**src/rtl/mmio_uart_ctrl_pkg.sv**
```systemverilog
// Shared definitions for the MMIO UART controller: register offsets
// (addr[4:2]), STATUS/CTRL bit positions, TX/RX FSM state types and the
// baud divisor floor.
package mmio_uart_ctrl_pkg;

    // Register offsets, word index within the 32-byte window
    localparam logic [2:0] REG_STATUS = 3'd0;
    localparam logic [2:0] REG_RXDATA = 3'd1;
    localparam logic [2:0] REG_TXDATA = 3'd2;
    localparam logic [2:0] REG_CTRL   = 3'd3;
    localparam logic [2:0] REG_BAUD   = 3'd4;
    localparam logic [2:0] REG_CLEAR  = 3'd5;

    // STATUS bit positions; [7:5] are the sticky error bits
    localparam int unsigned ST_RX_VALID  = 0;
    localparam int unsigned ST_RX_FULL   = 1;
    localparam int unsigned ST_TX_EMPTY  = 2;
    localparam int unsigned ST_TX_FULL   = 3;
    localparam int unsigned ST_TX_BUSY   = 4;
    localparam int unsigned ST_RX_OVR    = 5;
    localparam int unsigned ST_FRAME_ERR = 6;
    localparam int unsigned ST_TX_OVF    = 7;

    // CTRL bit positions
    localparam int unsigned CTRL_TX_EN     = 0;
    localparam int unsigned CTRL_RX_EN     = 1;
    localparam int unsigned CTRL_IRQ_RX    = 2;
    localparam int unsigned CTRL_IRQ_TXE   = 3;
    localparam int unsigned CTRL_LOOPBACK  = 4;

    localparam logic [4:0]  CTRL_RESET = 5'b00011;
    localparam logic [15:0] BAUD_MIN   = 16'd4;

    typedef enum logic [1:0] {TX_IDLE, TX_START, TX_DATA, TX_STOP} tx_state_e;
    typedef enum logic [1:0] {RX_IDLE, RX_START, RX_DATA, RX_STOP} rx_state_e;

    // Divisors below the floor would leave no room for mid-bit sampling
    function automatic logic [15:0] clamp_div(input logic [15:0] d);
        return (d < BAUD_MIN) ? BAUD_MIN : d;
    endfunction

endpackage

```
**src/rtl/mmio_uart_ctrl_fifo.sv**
```systemverilog
// uart_sync_fifo: single-clock FIFO with count-based full/empty and a
// first-word-fall-through output (dout_o shows the head entry while !empty_o).
// Ports: clk_i, rst_ni (async active-low), push_i/din_i, pop_i, dout_o,
// full_o, empty_o. A push while full succeeds only if a pop happens in the
// same cycle; a pop while empty is ignored.
module uart_sync_fifo #(
    parameter int unsigned WIDTH = 8,
    parameter int unsigned DEPTH = 16
) (
    input  logic             clk_i,
    input  logic             rst_ni,
    input  logic             push_i,
    input  logic [WIDTH-1:0] din_i,
    input  logic             pop_i,
    output logic [WIDTH-1:0] dout_o,
    output logic             full_o,
    output logic             empty_o
);
    localparam int unsigned AW = $clog2(DEPTH);
    localparam logic [AW:0] FULL_CNT = (AW + 1)'(DEPTH);

    logic [WIDTH-1:0] mem_q [DEPTH];
    logic [AW-1:0]    wptr_q, rptr_q;
    logic [AW:0]      count_q;
    logic             do_push, do_pop;

    assign empty_o = (count_q == '0);
    assign full_o  = (count_q == FULL_CNT);
    assign do_pop  = pop_i && !empty_o;
    assign do_push = push_i && (!full_o || do_pop);
    assign dout_o  = mem_q[rptr_q];

    always_ff @(posedge clk_i or negedge rst_ni) begin
        if (!rst_ni) begin
            wptr_q  <= '0;
            rptr_q  <= '0;
            count_q <= '0;
        end else begin
            if (do_push) wptr_q <= wptr_q + 1'b1;
            if (do_pop)  rptr_q <= rptr_q + 1'b1;
            case ({do_push, do_pop})
                2'b10:   count_q <= count_q + 1'b1;
                2'b01:   count_q <= count_q - 1'b1;
                default: count_q <= count_q;
            endcase
        end
    end

    always_ff @(posedge clk_i) begin
        if (do_push) mem_q[wptr_q] <= din_i;
    end

endmodule

```
**src/rtl/mmio_uart_ctrl.sv**
```systemverilog
// mmio_uart_ctrl: MMIO UART with TX/RX FIFOs, runtime baud divisor, sticky
// error bits, internal loopback and a registered level interrupt.
// Ports: sys_clk, rst_n (async active-low); mmio_read/mmio_write/mmio_addr/
// mmio_write_data request in; mmio_work (comb decode), mmio_done (1-cycle
// pulse), mmio_read_data (valid with done, else 0); uart_rx_pin in,
// uart_tx_pin out (idle high); irq level out.
module mmio_uart_ctrl
    import mmio_uart_ctrl_pkg::*;
#(
    parameter logic [31:0] BASE_ADDR = 32'hFFFF0140,
    parameter int unsigned TX_DEPTH  = 16,
    parameter int unsigned RX_DEPTH  = 16,
    parameter logic [15:0] DIV_RESET = 16'd868
) (
    input  logic        sys_clk,
    input  logic        rst_n,
    input  logic        mmio_read,
    input  logic        mmio_write,
    input  logic [31:0] mmio_addr,
    input  logic [31:0] mmio_write_data,
    output logic        mmio_work,
    output logic        mmio_done,
    output logic [31:0] mmio_read_data,
    input  logic        uart_rx_pin,
    output logic        uart_tx_pin,
    output logic        irq
);
    // Bus / register state
    logic        done_q;
    logic [31:0] rdata_q, rdata_d;
    logic [4:0]  ctrl_q, ctrl_d;
    logic [15:0] div_q, div_d;
    logic [2:0]  sticky_q, sticky_d;   // {tx_overflow, frame_err, rx_overrun}
    logic        irq_q, irq_d;
    logic        accept, wr, rd;
    logic [2:0]  sel;
    logic [31:0] status;

    // FIFO interface
    logic       tx_push, tx_pop, tx_full, tx_empty;
    logic [7:0] tx_dout;
    logic       rx_push, rx_pop, rx_full, rx_empty;
    logic [7:0] rx_dout;

    // TX path
    tx_state_e   tx_state_q, tx_state_d;
    logic [15:0] tx_cnt_q, tx_cnt_d, tx_div_q, tx_div_d;
    logic [2:0]  tx_bit_q, tx_bit_d;
    logic [7:0]  tx_shift_q, tx_shift_d;
    logic        tx_load, tx_line, tx_ovf_set;

    // RX path
    rx_state_e   rx_state_q, rx_state_d;
    logic [15:0] rx_cnt_q, rx_cnt_d, rx_div_q, rx_div_d;
    logic [2:0]  rx_bit_q, rx_bit_d;
    logic [7:0]  rx_shift_q, rx_shift_d;
    logic        rx_src, rx_sync1_q, rx_sync2_q, rx_prev_q, rx_fall;
    logic        rx_ovr_set, frame_set;

    logic unused_bits;
    assign unused_bits = ^{mmio_addr[1:0], mmio_write_data[31:16]};

    // ---------------- bus decode ----------------
    assign mmio_work = (mmio_read || mmio_write) && (mmio_addr[31:5] == BASE_ADDR[31:5]);
    assign accept    = mmio_work && !done_q;
    assign wr        = accept && mmio_write;
    assign rd        = accept && mmio_read;
    assign sel       = mmio_addr[4:2];

    assign mmio_done      = done_q;
    assign mmio_read_data = rdata_q;
    assign irq            = irq_q;

    assign tx_push    = wr && (sel == REG_TXDATA);
    assign tx_ovf_set = tx_push && tx_full && !tx_pop;
    assign rx_pop     = rd && (sel == REG_RXDATA) && !rx_empty;
    assign rx_ovr_set = rx_push && rx_full && !rx_pop;

    always_comb begin
        status = '0;
        status[ST_RX_VALID] = !rx_empty;
        status[ST_RX_FULL]  = rx_full;
        status[ST_TX_EMPTY] = tx_empty;
        status[ST_TX_FULL]  = tx_full;
        status[ST_TX_BUSY]  = (tx_state_q != TX_IDLE);
        status[7:5]         = sticky_q;
    end

    always_comb begin
        rdata_d  = '0;
        ctrl_d   = ctrl_q;
        div_d    = div_q;
        sticky_d = sticky_q;
        if (rd) begin
            case (sel)
                REG_STATUS: rdata_d = status;
                REG_RXDATA: rdata_d = rx_empty ? '0 : {24'd0, rx_dout};
                REG_CTRL:   rdata_d = {27'd0, ctrl_q};
                REG_BAUD:   rdata_d = {16'd0, div_q};
                default:    rdata_d = '0;
            endcase
        end
        if (wr && sel == REG_CTRL)  ctrl_d = mmio_write_data[4:0];
        if (wr && sel == REG_BAUD)  div_d  = clamp_div(mmio_write_data[15:0]);
        if (wr && sel == REG_CLEAR) sticky_d = sticky_q & ~mmio_write_data[7:5];
        // Applied after CLEAR so a same-cycle set survives
        sticky_d = sticky_d | {tx_ovf_set, frame_set, rx_ovr_set};
        irq_d = (ctrl_q[CTRL_IRQ_RX] && !rx_empty)
              || (ctrl_q[CTRL_IRQ_TXE] && tx_empty && tx_state_q == TX_IDLE)
              || (|sticky_q);
    end

    always_ff @(posedge sys_clk or negedge rst_n) begin
        if (!rst_n) begin
            done_q   <= 1'b0;
            rdata_q  <= '0;
            ctrl_q   <= CTRL_RESET;
            div_q    <= DIV_RESET;
            sticky_q <= '0;
            irq_q    <= 1'b0;
        end else begin
            done_q   <= accept;
            rdata_q  <= rdata_d;
            ctrl_q   <= ctrl_d;
            div_q    <= div_d;
            sticky_q <= sticky_d;
            irq_q    <= irq_d;
        end
    end

    // ---------------- FIFOs ----------------
    uart_sync_fifo #(.WIDTH(8), .DEPTH(TX_DEPTH)) u_tx_fifo (
        .clk_i  (sys_clk),
        .rst_ni (rst_n),
        .push_i (tx_push),
        .din_i  (mmio_write_data[7:0]),
        .pop_i  (tx_pop),
        .dout_o (tx_dout),
        .full_o (tx_full),
        .empty_o(tx_empty)
    );

    uart_sync_fifo #(.WIDTH(8), .DEPTH(RX_DEPTH)) u_rx_fifo (
        .clk_i  (sys_clk),
        .rst_ni (rst_n),
        .push_i (rx_push),
        .din_i  (rx_shift_q),
        .pop_i  (rx_pop),
        .dout_o (rx_dout),
        .full_o (rx_full),
        .empty_o(rx_empty)
    );

    // ---------------- TX FSM ----------------
    always_comb begin
        case (tx_state_q)
            TX_START: tx_line = 1'b0;
            TX_DATA:  tx_line = tx_shift_q[0];
            default:  tx_line = 1'b1;
        endcase
    end

    assign uart_tx_pin = ctrl_q[CTRL_LOOPBACK] | tx_line;

    always_comb begin
        tx_state_d = tx_state_q;
        tx_cnt_d   = tx_cnt_q;
        tx_div_d   = tx_div_q;
        tx_bit_d   = tx_bit_q;
        tx_shift_d = tx_shift_q;
        tx_pop     = 1'b0;
        tx_load    = 1'b0;
        case (tx_state_q)
            TX_IDLE: tx_load = ctrl_q[CTRL_TX_EN] && !tx_empty;
            TX_START: begin
                if (tx_cnt_q == '0) begin
                    tx_cnt_d   = tx_div_q - 16'd1;
                    tx_bit_d   = '0;
                    tx_state_d = TX_DATA;
                end else tx_cnt_d = tx_cnt_q - 16'd1;
            end
            TX_DATA: begin
                if (tx_cnt_q == '0) begin
                    tx_cnt_d   = tx_div_q - 16'd1;
                    tx_shift_d = {1'b0, tx_shift_q[7:1]};
                    tx_bit_d   = tx_bit_q + 3'd1;
                    if (tx_bit_q == 3'd7) tx_state_d = TX_STOP;
                end else tx_cnt_d = tx_cnt_q - 16'd1;
            end
            TX_STOP: begin
                if (tx_cnt_q == '0) begin
                    tx_state_d = TX_IDLE;
                    // Chain straight into the next start bit, no idle gap
                    tx_load    = ctrl_q[CTRL_TX_EN] && !tx_empty;
                end else tx_cnt_d = tx_cnt_q - 16'd1;
            end
            default: tx_state_d = TX_IDLE;
        endcase
        if (tx_load) begin
            tx_pop     = 1'b1;
            tx_shift_d = tx_dout;
            tx_div_d   = div_q;
            tx_cnt_d   = div_q - 16'd1;
            tx_state_d = TX_START;
        end
    end

    always_ff @(posedge sys_clk or negedge rst_n) begin
        if (!rst_n) begin
            tx_state_q <= TX_IDLE;
            tx_cnt_q   <= '0;
            tx_div_q   <= DIV_RESET;
            tx_bit_q   <= '0;
            tx_shift_q <= '0;
        end else begin
            tx_state_q <= tx_state_d;
            tx_cnt_q   <= tx_cnt_d;
            tx_div_q   <= tx_div_d;
            tx_bit_q   <= tx_bit_d;
            tx_shift_q <= tx_shift_d;
        end
    end

    // ---------------- RX FSM ----------------
    assign rx_src  = ctrl_q[CTRL_LOOPBACK] ? tx_line : uart_rx_pin;
    assign rx_fall = rx_prev_q && !rx_sync2_q;

    always_comb begin
        rx_state_d = rx_state_q;
        rx_cnt_d   = rx_cnt_q;
        rx_div_d   = rx_div_q;
        rx_bit_d   = rx_bit_q;
        rx_shift_d = rx_shift_q;
        rx_push    = 1'b0;
        frame_set  = 1'b0;
        case (rx_state_q)
            RX_IDLE: begin
                if (rx_fall) begin
                    rx_div_d   = div_q;
                    rx_cnt_d   = {1'b0, div_q[15:1]} - 16'd1;
                    rx_state_d = RX_START;
                end
            end
            RX_START: begin
                if (rx_cnt_q == '0) begin
                    if (rx_sync2_q) rx_state_d = RX_IDLE;   // false start
                    else begin
                        rx_cnt_d   = rx_div_q - 16'd1;
                        rx_bit_d   = '0;
                        rx_state_d = RX_DATA;
                    end
                end else rx_cnt_d = rx_cnt_q - 16'd1;
            end
            RX_DATA: begin
                if (rx_cnt_q == '0) begin
                    rx_cnt_d   = rx_div_q - 16'd1;
                    rx_shift_d = {rx_sync2_q, rx_shift_q[7:1]};
                    rx_bit_d   = rx_bit_q + 3'd1;
                    if (rx_bit_q == 3'd7) rx_state_d = RX_STOP;
                end else rx_cnt_d = rx_cnt_q - 16'd1;
            end
            RX_STOP: begin
                if (rx_cnt_q == '0) begin
                    rx_state_d = RX_IDLE;
                    rx_push    = rx_sync2_q;
                    frame_set  = !rx_sync2_q;
                end else rx_cnt_d = rx_cnt_q - 16'd1;
            end
            default: rx_state_d = RX_IDLE;
        endcase
        if (!ctrl_q[CTRL_RX_EN]) begin
            rx_state_d = RX_IDLE;
            rx_push    = 1'b0;
            frame_set  = 1'b0;
        end
    end

    always_ff @(posedge sys_clk or negedge rst_n) begin
        if (!rst_n) begin
            rx_sync1_q <= 1'b1;
            rx_sync2_q <= 1'b1;
            rx_prev_q  <= 1'b1;
            rx_state_q <= RX_IDLE;
            rx_cnt_q   <= '0;
            rx_div_q   <= DIV_RESET;
            rx_bit_q   <= '0;
            rx_shift_q <= '0;
        end else begin
            rx_sync1_q <= rx_src;
            rx_sync2_q <= rx_sync1_q;
            rx_prev_q  <= rx_sync2_q;
            rx_state_q <= rx_state_d;
            rx_cnt_q   <= rx_cnt_d;
            rx_div_q   <= rx_div_d;
            rx_bit_q   <= rx_bit_d;
            rx_shift_q <= rx_shift_d;
        end
    end

endmodule

```
**config.mk**
```make
export PLATFORM = ihp-sg13g2
export DESIGN_NAME = mmio_uart_ctrl
export DESIGN_NICKNAME = d
export VERILOG_FILES = /design/src/rtl/mmio_uart_ctrl_pkg.sv /design/src/rtl/mmio_uart_ctrl_fifo.sv /design/src/rtl/mmio_uart_ctrl.sv
export SDC_FILE = /design/constraint.sdc
export NUM_CORES = 1
export LEC_CHECK = 0
export BUFFER_PORTS_ARGS = -buffer_cell sg13g2_buf_2
export CAP_MARGIN = 25
export CELL_PAD_IN_SITES_DETAIL_PLACEMENT = 0
export CELL_PAD_IN_SITES_GLOBAL_PLACEMENT = 1
export CORE_MARGIN = 20
export CORE_UTILIZATION = 56
export DETAILED_ROUTE_END_ITERATION = 7
export PLACE_DENSITY = 0.84
export SYNTH_ARGS = -nofsm -noshare
export SYNTH_HDL_FRONTEND = slang
export SYNTH_SLANG_ARGS = --single-unit
```
**constraint.sdc**
```tcl
create_clock -name sys_clk -period 3 [get_ports sys_clk]
set_input_delay 0.3 -clock sys_clk [delete_from_list [all_inputs] [get_ports sys_clk]]
set_output_delay 0.3 -clock sys_clk [all_outputs]
set_load 0.01 [all_outputs]
```
==> metrics.txt, run 1 <==
commonest non-fill, non-tap cell in the layout dfrbpq_1; number of instances in the synthesized netlist 1854; dpl cells 2101; IR Drop Worst-Case VDD 8.08 mV; Worst Max-Slew Pin Slew 553 ps; Detailed Route WL 70800 um; Layout Area Growth over Synthesis 11.3%; Post-CTS Resized 0; FF-to-FF path depth 9; post-CTS setup buffers 0; tapcells inserted 0; first-pass GRT wire length 107000 um; CTS max path bufs 3; endpoint kind of the worst setup timing path flop; clock tree from TritonCTS built; number of buffers inserted during clock tree synthesis 62; RSZ-0062 raised after global routing no; power per standard cell area 293 mW/mm^2; Buffers on Ports 70; most used cells in the layout excluding fill and tap cells dfrbpq_1, mux2_1, tiehi, buf_1, o21ai_1; number of optimization iterations in the first detailed-route pass 5; Routed WL per cell 32.6 um; Final ANT Viol Nets 0; # DRC 0; total number of placement rows 68; Max FO, Critical Path 8; critical setup path kind reg2reg; clock latency reported for the late side of the worst-skew pair 350 ps; count of synthesis-stage warnings from yosys 1; ranking of synthesized cells by area dfrbpq_1, mux2_1, mux4_1; post-route fraction of the period consumed by the critical path 73.3%; average via count per standard cell 6.60; post-synth top area share 52.5%; TritonCTS sink count 417; vias after detailed routing 14319; number of antenna violations at the first check in global routing 1; Congestion Overflow GR 0; post-synthesis cell area 0.0389 sq mm; All-Layer GR Usage 9.83%; Setup Skew 16.8 ps; final max-slew violation count 0; Die Height 303 um; max-cap viol count 0; layout cell share with drive strength beyond 1 6.73%; hold path cells 2; final standard cell area without fillers 0.0433 sq mm; CTS Hold Buffers Added 0; pins over their fanout limit 0; top achievable clock speed 0.455 GHz; nature of the critical path startpoint flop; syn avg cell area 21.0 sq um; critical path data arrival time 2420 ps; placement-stage cell area 0.0405 sq mm; worst path required time 3220 ps; I/O pins 105; Clk pin slew, worst setup/hold paths 30 ps; sequential element share of the synthesized area 52.5%; clock period minus worst slack 2200 ps; number of DRC markers in iteration 0 882; CTS root buffer buf_8; width of the die 303 um; area leader, netlist dfrbpq_1; H-Tree Level Count 3; Relative slew margins 77.9%; synthesis-stage register bit count 417; distinct cell type count of the synthesized netlist 36; setup tns final 0 ps; run status completed; final setup violation count 0; Final Instance Count excl. Fillers 2169; Die ar. 0.0921 sq mm; final core area utilization 64.0%; number of global-route vias before repair 14813; maximum number of pins on one net before global-route repair 9; area of the core region 0.0676 sq mm; total power draw 12.7 mW; placed wire-length estimate 53200 um; kind of path behind the tightest hold check in2reg; routability congestion estimate 0.533; number of nets at the end of the flow 2234; reported leakage power 1800 nW; Hold Fails Final Rpt 0; initial cell density of the core 57.5%
[critical path: stages, from the launching register on]
cell,delay (ps)
dfrbpq_1,200
nor4_1,280
and3_1,260
buf_1,150
and2_1,120
and2_1,180
buf_1,200
and4_1,180
buf_1,260
mux2_1,220
[cell usage after synthesis]
cell,n
mux2_1,301
a22oi_1,27
nor3_2,2
buf_4,25
a221oi_1,10
a21oi_1,60
a21o_1,10
mux4_1,80
dfrbpq_1,417
buf_1,199
and3_1,7
or2_1,14
tiehi,1
buf_8,6
nor4_1,25
nor2_1,60
nand3_1,42
o21ai_1,109
xnor2_1,49
or3_1,6
nor4_2,5
and4_1,15
nor2b_2,1
xor2_1,25
nand2_1,102
nor2b_1,26
and2_1,36
nand4_1,53
nand3b_1,7
buf_2,33
or4_1,6
tielo,1
nor3_1,34
inv_1,45
nand2b_1,14
a21oi_2,1
[layer usage]
metal	GRT usage, %	routed length (um)	vias to the layer above
Metal3	15.3	30300	318
Metal1	-	-	7293
Metal5	0	19	-
Metal4	0.442	2770	4
Metal2	24.6	37700	6704
[cell type report]
type | instances | area (sq um)
Fill cell | 3110 | 24300
Sequential cell | 417 | 20400
Clock buffer | 66 | 2800
Clock inverter | 1 | 5.44
Inverter | 45 | 245
Antenna cell | 1 | 5.44
Multi-Input combinational cell | 1127 | 15900
Timing Repair Buffer | 240 | 1870
Tie cell | 272 | 1970
[state kept, by name, summed over array words and instances, names as in the netlist, 4 cells and up]
signal,flops
u_rx_fifo.count_q,5
u_tx_fifo.wptr_q,4
rx_shift_q,8
u_rx_fifo.wptr_q,4
u_tx_fifo.mem_q,128
mmio_read_data,16
tx_cnt_q,16
div_q,16
ctrl_q,5
rx_div_q,16
u_rx_fifo.rptr_q,4
tx_div_q,16
u_tx_fifo.rptr_q,4
tx_shift_q,8
u_tx_fifo.count_q,5
rx_cnt_q,16
u_rx_fifo.mem_q,128
[where the power goes]
group,internal (mW),switching [mW],total (mW)
combinational,0.146,0.287,0.433
sequential,7.62,0.0616,7.68
clock,2.96,1.61,4.57
[kinds of logic after synthesis]
family | Yosys count | synth area share [%]
flip-flops | 417 | 52.5
other | 2 | 0.0373
AND/OR/NAND/NOR | 455 | 10.9
AO/OA/AOI/OAI | 217 | 5.43
buffers and inverters | 308 | 6.41
XOR/XNOR | 74 | 2.76
multiplexers | 381 | 21.9
[stage by stage]
step           worst slack, ps  hold WS [ps]
2_1_floorplan             1280           184
5_1_grt                    666          70.5
3_3_place_gp               717           187
6_report                   800           107
4_1_cts                    820          78.8
3_5_place_dp               689           197
[worst paths after layout]
| kind | startpoint | to | slack [ps] |
|---|---|---|---|
| max | rx_cnt_q[10] | u_rx_fifo.mem_q[7][5] | 800 |
| min | mmio_write_data[8] | div_q[8] | 110 |
| max reg2reg | rx_cnt_q[10] | u_rx_fifo.mem_q[7][5] | 800 |
| min reg2reg | rx_sync1_q | rx_sync2_q | 200 |
| max in group asynchronous | rst_n | irq | 1890 |
| min in group asynchronous | rst_n | u_tx_fifo.wptr_q[1] | 260 |
No activity file was read; power rests on OpenSTA's default activity.
==> run 2: changes to the inputs <==
Settings changed: ABC_AREA from default to 1, CORE_UTILIZATION 56 to 44, PLACE_DENSITY 0.84 to 0.74.
Clock period 3 ns to 2 ns, I/O delays scaled along.
==> metrics.txt, run 2 <==
run status finished with violations; violated checks negative setup slack; Buffers on Ports 70; Die Height 337 um; Routed WL per cell 26.5 um; final core area utilization 55.9%; area of the core region 0.0863 sq mm; commonest cells in the netlist nand2_1, dfrbpq_1, o21ai_1; tapcells inserted 0; Max FO, Critical Path 5; Die ar. 0.113 sq mm; area leader, netlist dfrbpq_1; ANT cells 0; maximum number of pins on one net before global-route repair 9; Buf/Inv on CP 6; most numerous cell in the Yosys netlist nand2_1; I/O pins 105; setup tns final -35610 ps; top achievable clock speed 0.450 GHz; post-route worst setup slack -223 ps; Layout Area Growth over Synthesis 24.5%; Critical Path Slowest Stage Cell dfrbpq_2; distinct cell type count of the synthesized netlist 37; total number of placement rows 77; first-pass GRT wire length 127000 um; Hold Fails Final Rpt 0; kind of path behind the tightest hold check in2reg; sequential element share of the synthesized area 52.7%; Worst Max-Slew Pin Slew 446 ps; width of the die 337 um; CTS root buffer buf_16; initial cell density of the core 44.9%; most used cells in the layout excluding fill and tap cells dfrbpq_1, o21ai_1, nand2_1, buf_1, tiehi; registers with the most flip-flops u_rx_fifo.mem_q (128), u_tx_fifo.mem_q (128); IR Drop Worst-Case VDD 12.0 mV; Relative slew margins 82.2%; commonest non-fill, non-tap cell in the layout dfrbpq_1; final setup violation count 273; dpl cells 2971; post-synth top area share 52.7%; # DRC 0; final hold slack 75.4 ps; H-Tree Level Count 3; RSZ-0062 raised after global routing yes; layout cell share with drive strength beyond 1 15.5%; synthesis-stage register bit count 417; total power draw 19.0 mW; ranking of synthesized cells by area dfrbpq_1, o21ai_1, nand2_1; power per standard cell area 393 mW/mm^2; clock tree from TritonCTS built; number of optimization iterations in the first detailed-route pass 6; final max-slew violation count 0; number of antenna violations at the first check in global routing 0; clock period minus worst slack 2220 ps; reported leakage power 2670 nW; vias after detailed routing 18615; Final Instance Count excl. Fillers 3153; count of fill cells added during filler insertion 4734; clock latency reported for the late side of the worst-skew pair 290 ps; worst path required time 2150 ps; pre-CTS setup slack -175 ps; endpoint kind of the worst setup timing path flop; Clk pin slew, worst setup/hold paths 30 ps; CTS Hold Buffers Added 0; Metal3 layer wire length in the routed design 36900 um; TritonCTS sink count 417; post-route fraction of the period consumed by the critical path 111%; CTS max path bufs 3; number of nets at the end of the flow 3219; nature of the critical path startpoint flop; pins over their fanout limit 0; count of synthesis-stage warnings from yosys 1; Congestion Overflow GR 0; dominant synthesized flop cell dfrbpq_1; average via count per standard cell 5.90; critical path data arrival time 2370 ps; critical setup path kind reg2reg; number of buffers inserted during clock tree synthesis 62; total length of routed Metal4 wires 2710 um; Metal2 Routed Length 44000 um; Setup Skew 8.83 ps; number of DRC markers in iteration 0 983; placement-stage cell area 0.0425 sq mm; Final ANT Viol Nets 0; placed wire-length estimate 62700 um; final standard cell area without fillers 0.0483 sq mm; family with the most delay on the worst path simple AND/OR/NAND/NOR gates; CP peak stage delay 180 ps; CP cell instances nor3_2, buf_1, nand3_1, nor3_2, nand4_1, nor3_2, nand4_1, buf_4, nand2_2, nand3_1, nand2_2, nand2_2, buf_1, nor3_2, buf_8, nand2_2, buf_8, buf_4, o21ai_1; routability congestion estimate 0.463; number of global-route vias before repair 18761; post-synthesis cell area 0.0388 sq mm; All-Layer GR Usage 9.38%; syn avg cell area 15.6 sq um; max-cap viol count 0; number of instances in the synthesized netlist 2480; Detailed Route WL 83600 um
==> run 2: worst paths after layout <==
kind                                    start                endpoint  slack, ps  cells past startpoint
min reg2reg                        rx_sync1_q              rx_sync2_q        210                      0
max                               tx_cnt_q[2]  u_tx_fifo.mem_q[12][7]       -220                     19
min                        mmio_write_data[8]                div_q[8]         80                      2
max reg2reg                       tx_cnt_q[2]  u_tx_fifo.mem_q[12][7]       -220                     19
max in group asynchronous               rst_n           rx_shift_q[2]       1170                      4
min in group asynchronous               rst_n       mmio_read_data[7]        290                      2
==> run 2: logic make-up after synthesis <==
kind of cell	count (synthesis)	synth area share, %
compound gates	609	15.0
xor+xnor	49	1.83
buf+inv	397	8.78
flops	417	52.7
mux	9	0.421
other cells	2	0.0374
simple gates	997	21.3
==> run 2: what timing repair did <==
item | 4_1_cts | 5_1_grt
endpoints found under the setup margin | 271 | 348
setup buffers | 85 | 60
pin swaps | 16 | 47
resized for setup | 89 | 210
==> run 2: cell type report <==
class	instances	area [sq um]	share of cell area, %
clock buffers	66	2990	6.20
clock inverters	1	5.44	0.0113
inverters	174	1070	2.22
multi-input cells	1664	15400	31.9
flip-flops and latches	417	20400	42.3
tie cells	272	1970	4.09
repair buffers	559	6370	13.2
==> run 2: metal layers <==
layer,global-route usage (%),vias to the layer above,share of wire [%]
Metal3,15.3,388,44
Metal1,-,9650,-
Metal5,0,-,0.045
Metal4,0.146,4,3.2
Metal2,22.8,8573,53
==> run 2: where the power goes <==
group | switching (mW) | internal, mW | total, mW
clock | 2.49 | 4.79 | 7.29
sequential | 0.0178 | 11.3 | 11.3
combinational | 0.261 | 0.100 | 0.361
==> run 3: changes to the inputs <==
Settings changed: SKIP_LAST_GASP from default to 1.
==> metrics.txt, run 3 (same netlist as run 2, synthesis figures left out) <==
run status finished with violations; violated checks negative setup slack; first-pass GRT wire length 127000 um; routability congestion estimate 0.463; placement-stage cell area 0.0425 sq mm; ANT cells 0; power per standard cell area 402 mW/mm^2; Hold Fails Final Rpt 0; family with the most delay on the worst path simple AND/OR/NAND/NOR gates; final max-slew violation count 0; number of optimization iterations in the first detailed-route pass 5; RSZ-0062 raised after global routing yes; # DRC 0; post-route fraction of the period consumed by the critical path 108%; critical path data arrival time 2310 ps; registers with the most flip-flops u_rx_fifo.mem_q (128), u_tx_fifo.mem_q (128); average via count per standard cell 5.92; vias after detailed routing 18494; CTS Hold Buffers Added 0; critical setup path kind reg2reg; Buf/Inv on CP 5; CP peak stage delay 180 ps; CTS max path bufs 3; launch point of the critical path tx_cnt_q[1]; Critical Path Slowest Stage Cell dfrbpq_1; number of global-route vias before repair 18768; number of buffers inserted during clock tree synthesis 62; number of DRC markers in iteration 0 950; Metal2 Routed Length 43500 um; Max FO, Critical Path 5; Congestion Overflow GR 0; commonest non-fill, non-tap cell in the layout dfrbpq_1; nature of the critical path startpoint flop; total number of placement rows 77; register-to-register path setup slack -160 ps; layout cell share with drive strength beyond 1 13.5%; tapcells inserted 0; H-Tree Level Count 3; Die Height 337 um; All-Layer GR Usage 9.38%; area of the core region 0.0863 sq mm; Worst Max-Slew Pin Slew 452 ps; initial cell density of the core 44.9%; final standard cell area without fillers 0.0472 sq mm; I/O pins 105; total power draw 19.0 mW; Metal3 layer wire length in the routed design 36900 um; reported leakage power 2710 nW; kind of path behind the tightest hold check in2reg; placed wire-length estimate 62700 um; clock period minus worst slack 2160 ps; Clk pin slew, worst setup/hold paths 30 ps; TritonCTS sink count 417; maximum number of pins on one net before global-route repair 9; max-cap viol count 0; most used cells in the layout excluding fill and tap cells dfrbpq_1, o21ai_1, nand2_1, buf_1, tiehi; Detailed Route WL 82700 um; Routed WL per cell 26.5 um; pre-CTS setup slack -175 ps; CTS root buffer buf_16; Relative slew margins 82.0%; endpoint kind of the worst setup timing path flop; width of the die 337 um; pins over their fanout limit 0; final core area utilization 54.7%; Layout Area Growth over Synthesis 21.8%; top achievable clock speed 0.464 GHz; number of antenna violations at the first check in global routing 0; worst path required time 2150 ps; total length of routed Metal4 wires 2310 um; Setup Skew 9.43 ps; Die ar. 0.113 sq mm; final setup violation count 270; IR Drop Worst-Case VDD 11.6 mV; clock tree from TritonCTS built; Final ANT Viol Nets 0; number of nets at the end of the flow 3191; setup tns final -20850 ps; Min-Delay Startpoint uart_rx_pin; clock latency reported for the late side of the worst-skew pair 290 ps; CP cell instances nor3_2, nand3_1, nor3_2, nand4_1, nor3_2, nand4_1, buf_4, nand2_2, nand3_1, nand2_2, nand2_2, buf_2, nor3_2, buf_8, nand2_2, buf_8, buf_8, o21ai_1; post-route worst setup slack -155 ps; Buffers on Ports 70; critical register-to-register path startpoint tx_cnt_q[1]
==> run 3: final timing paths <==
check / end / cells past startpoint
max reg2reg: u_tx_fifo.mem_q[12][2] / 18
min: rx_sync1_q / 2
max in group asynchronous: rx_shift_q[2] / 4
max: u_tx_fifo.mem_q[12][2] / 18
min in group asynchronous: mmio_read_data[7] / 2
min reg2reg: rx_sync2_q / 0
==> run 3: what timing repair did <==
| action | 4_1_cts | 5_1_grt |
|---|---|---|
| setup buffers | 85 | 31 |
| gates resized for setup | 88 | 96 |
| pin swaps | 16 | 28 |
| setup endpoints to repair | 271 | 348 |
==> run 3: final cells by class <==
| type | instances | area, sq um |
|---|---|---|
| inverter | 174 | 1030 |
| timing repair buffer | 531 | 5540 |
| clock buffer | 66 | 2990 |
| clock inverter | 1 | 5.44 |
| sequential | 417 | 20400 |
| multi-input combinational | 1664 | 15300 |
| fill | 4806 | 39100 |
| tie | 272 | 1970 |
==> run 3: where the power goes <==
part / switching, mW / total [mW] / internal (mW)
registers: 0.0175 / 11.3 / 11.3
clock network: 2.50 / 7.29 / 4.79
logic: 0.260 / 0.361 / 0.100
==> run 3: per-stage QoR <==
| step | hold slack, ps | cells |
|---|---|---|
| 2_1_floorplan | 184 | 2750 |
| 4_1_cts | 25.2 | 3122 |
| 3_5_place_dp | 186 | 2971 |
| 6_report | 69.2 | 3125 |
| 5_1_grt | 27.9 | 3125 |
| 3_3_place_gp | 190 | 2971 |
==> run 3: metal layers <==
metal / global-route usage [%] / part of all wire [%] / vias to the layer above
Metal4: 0.157 / 2.8 / 2
Metal1: - / - / 9603
Metal5: 0 / 0.0012 / -
Metal2: 22.8 / 53 / 8560
Metal3: 15.3 / 45 / 329
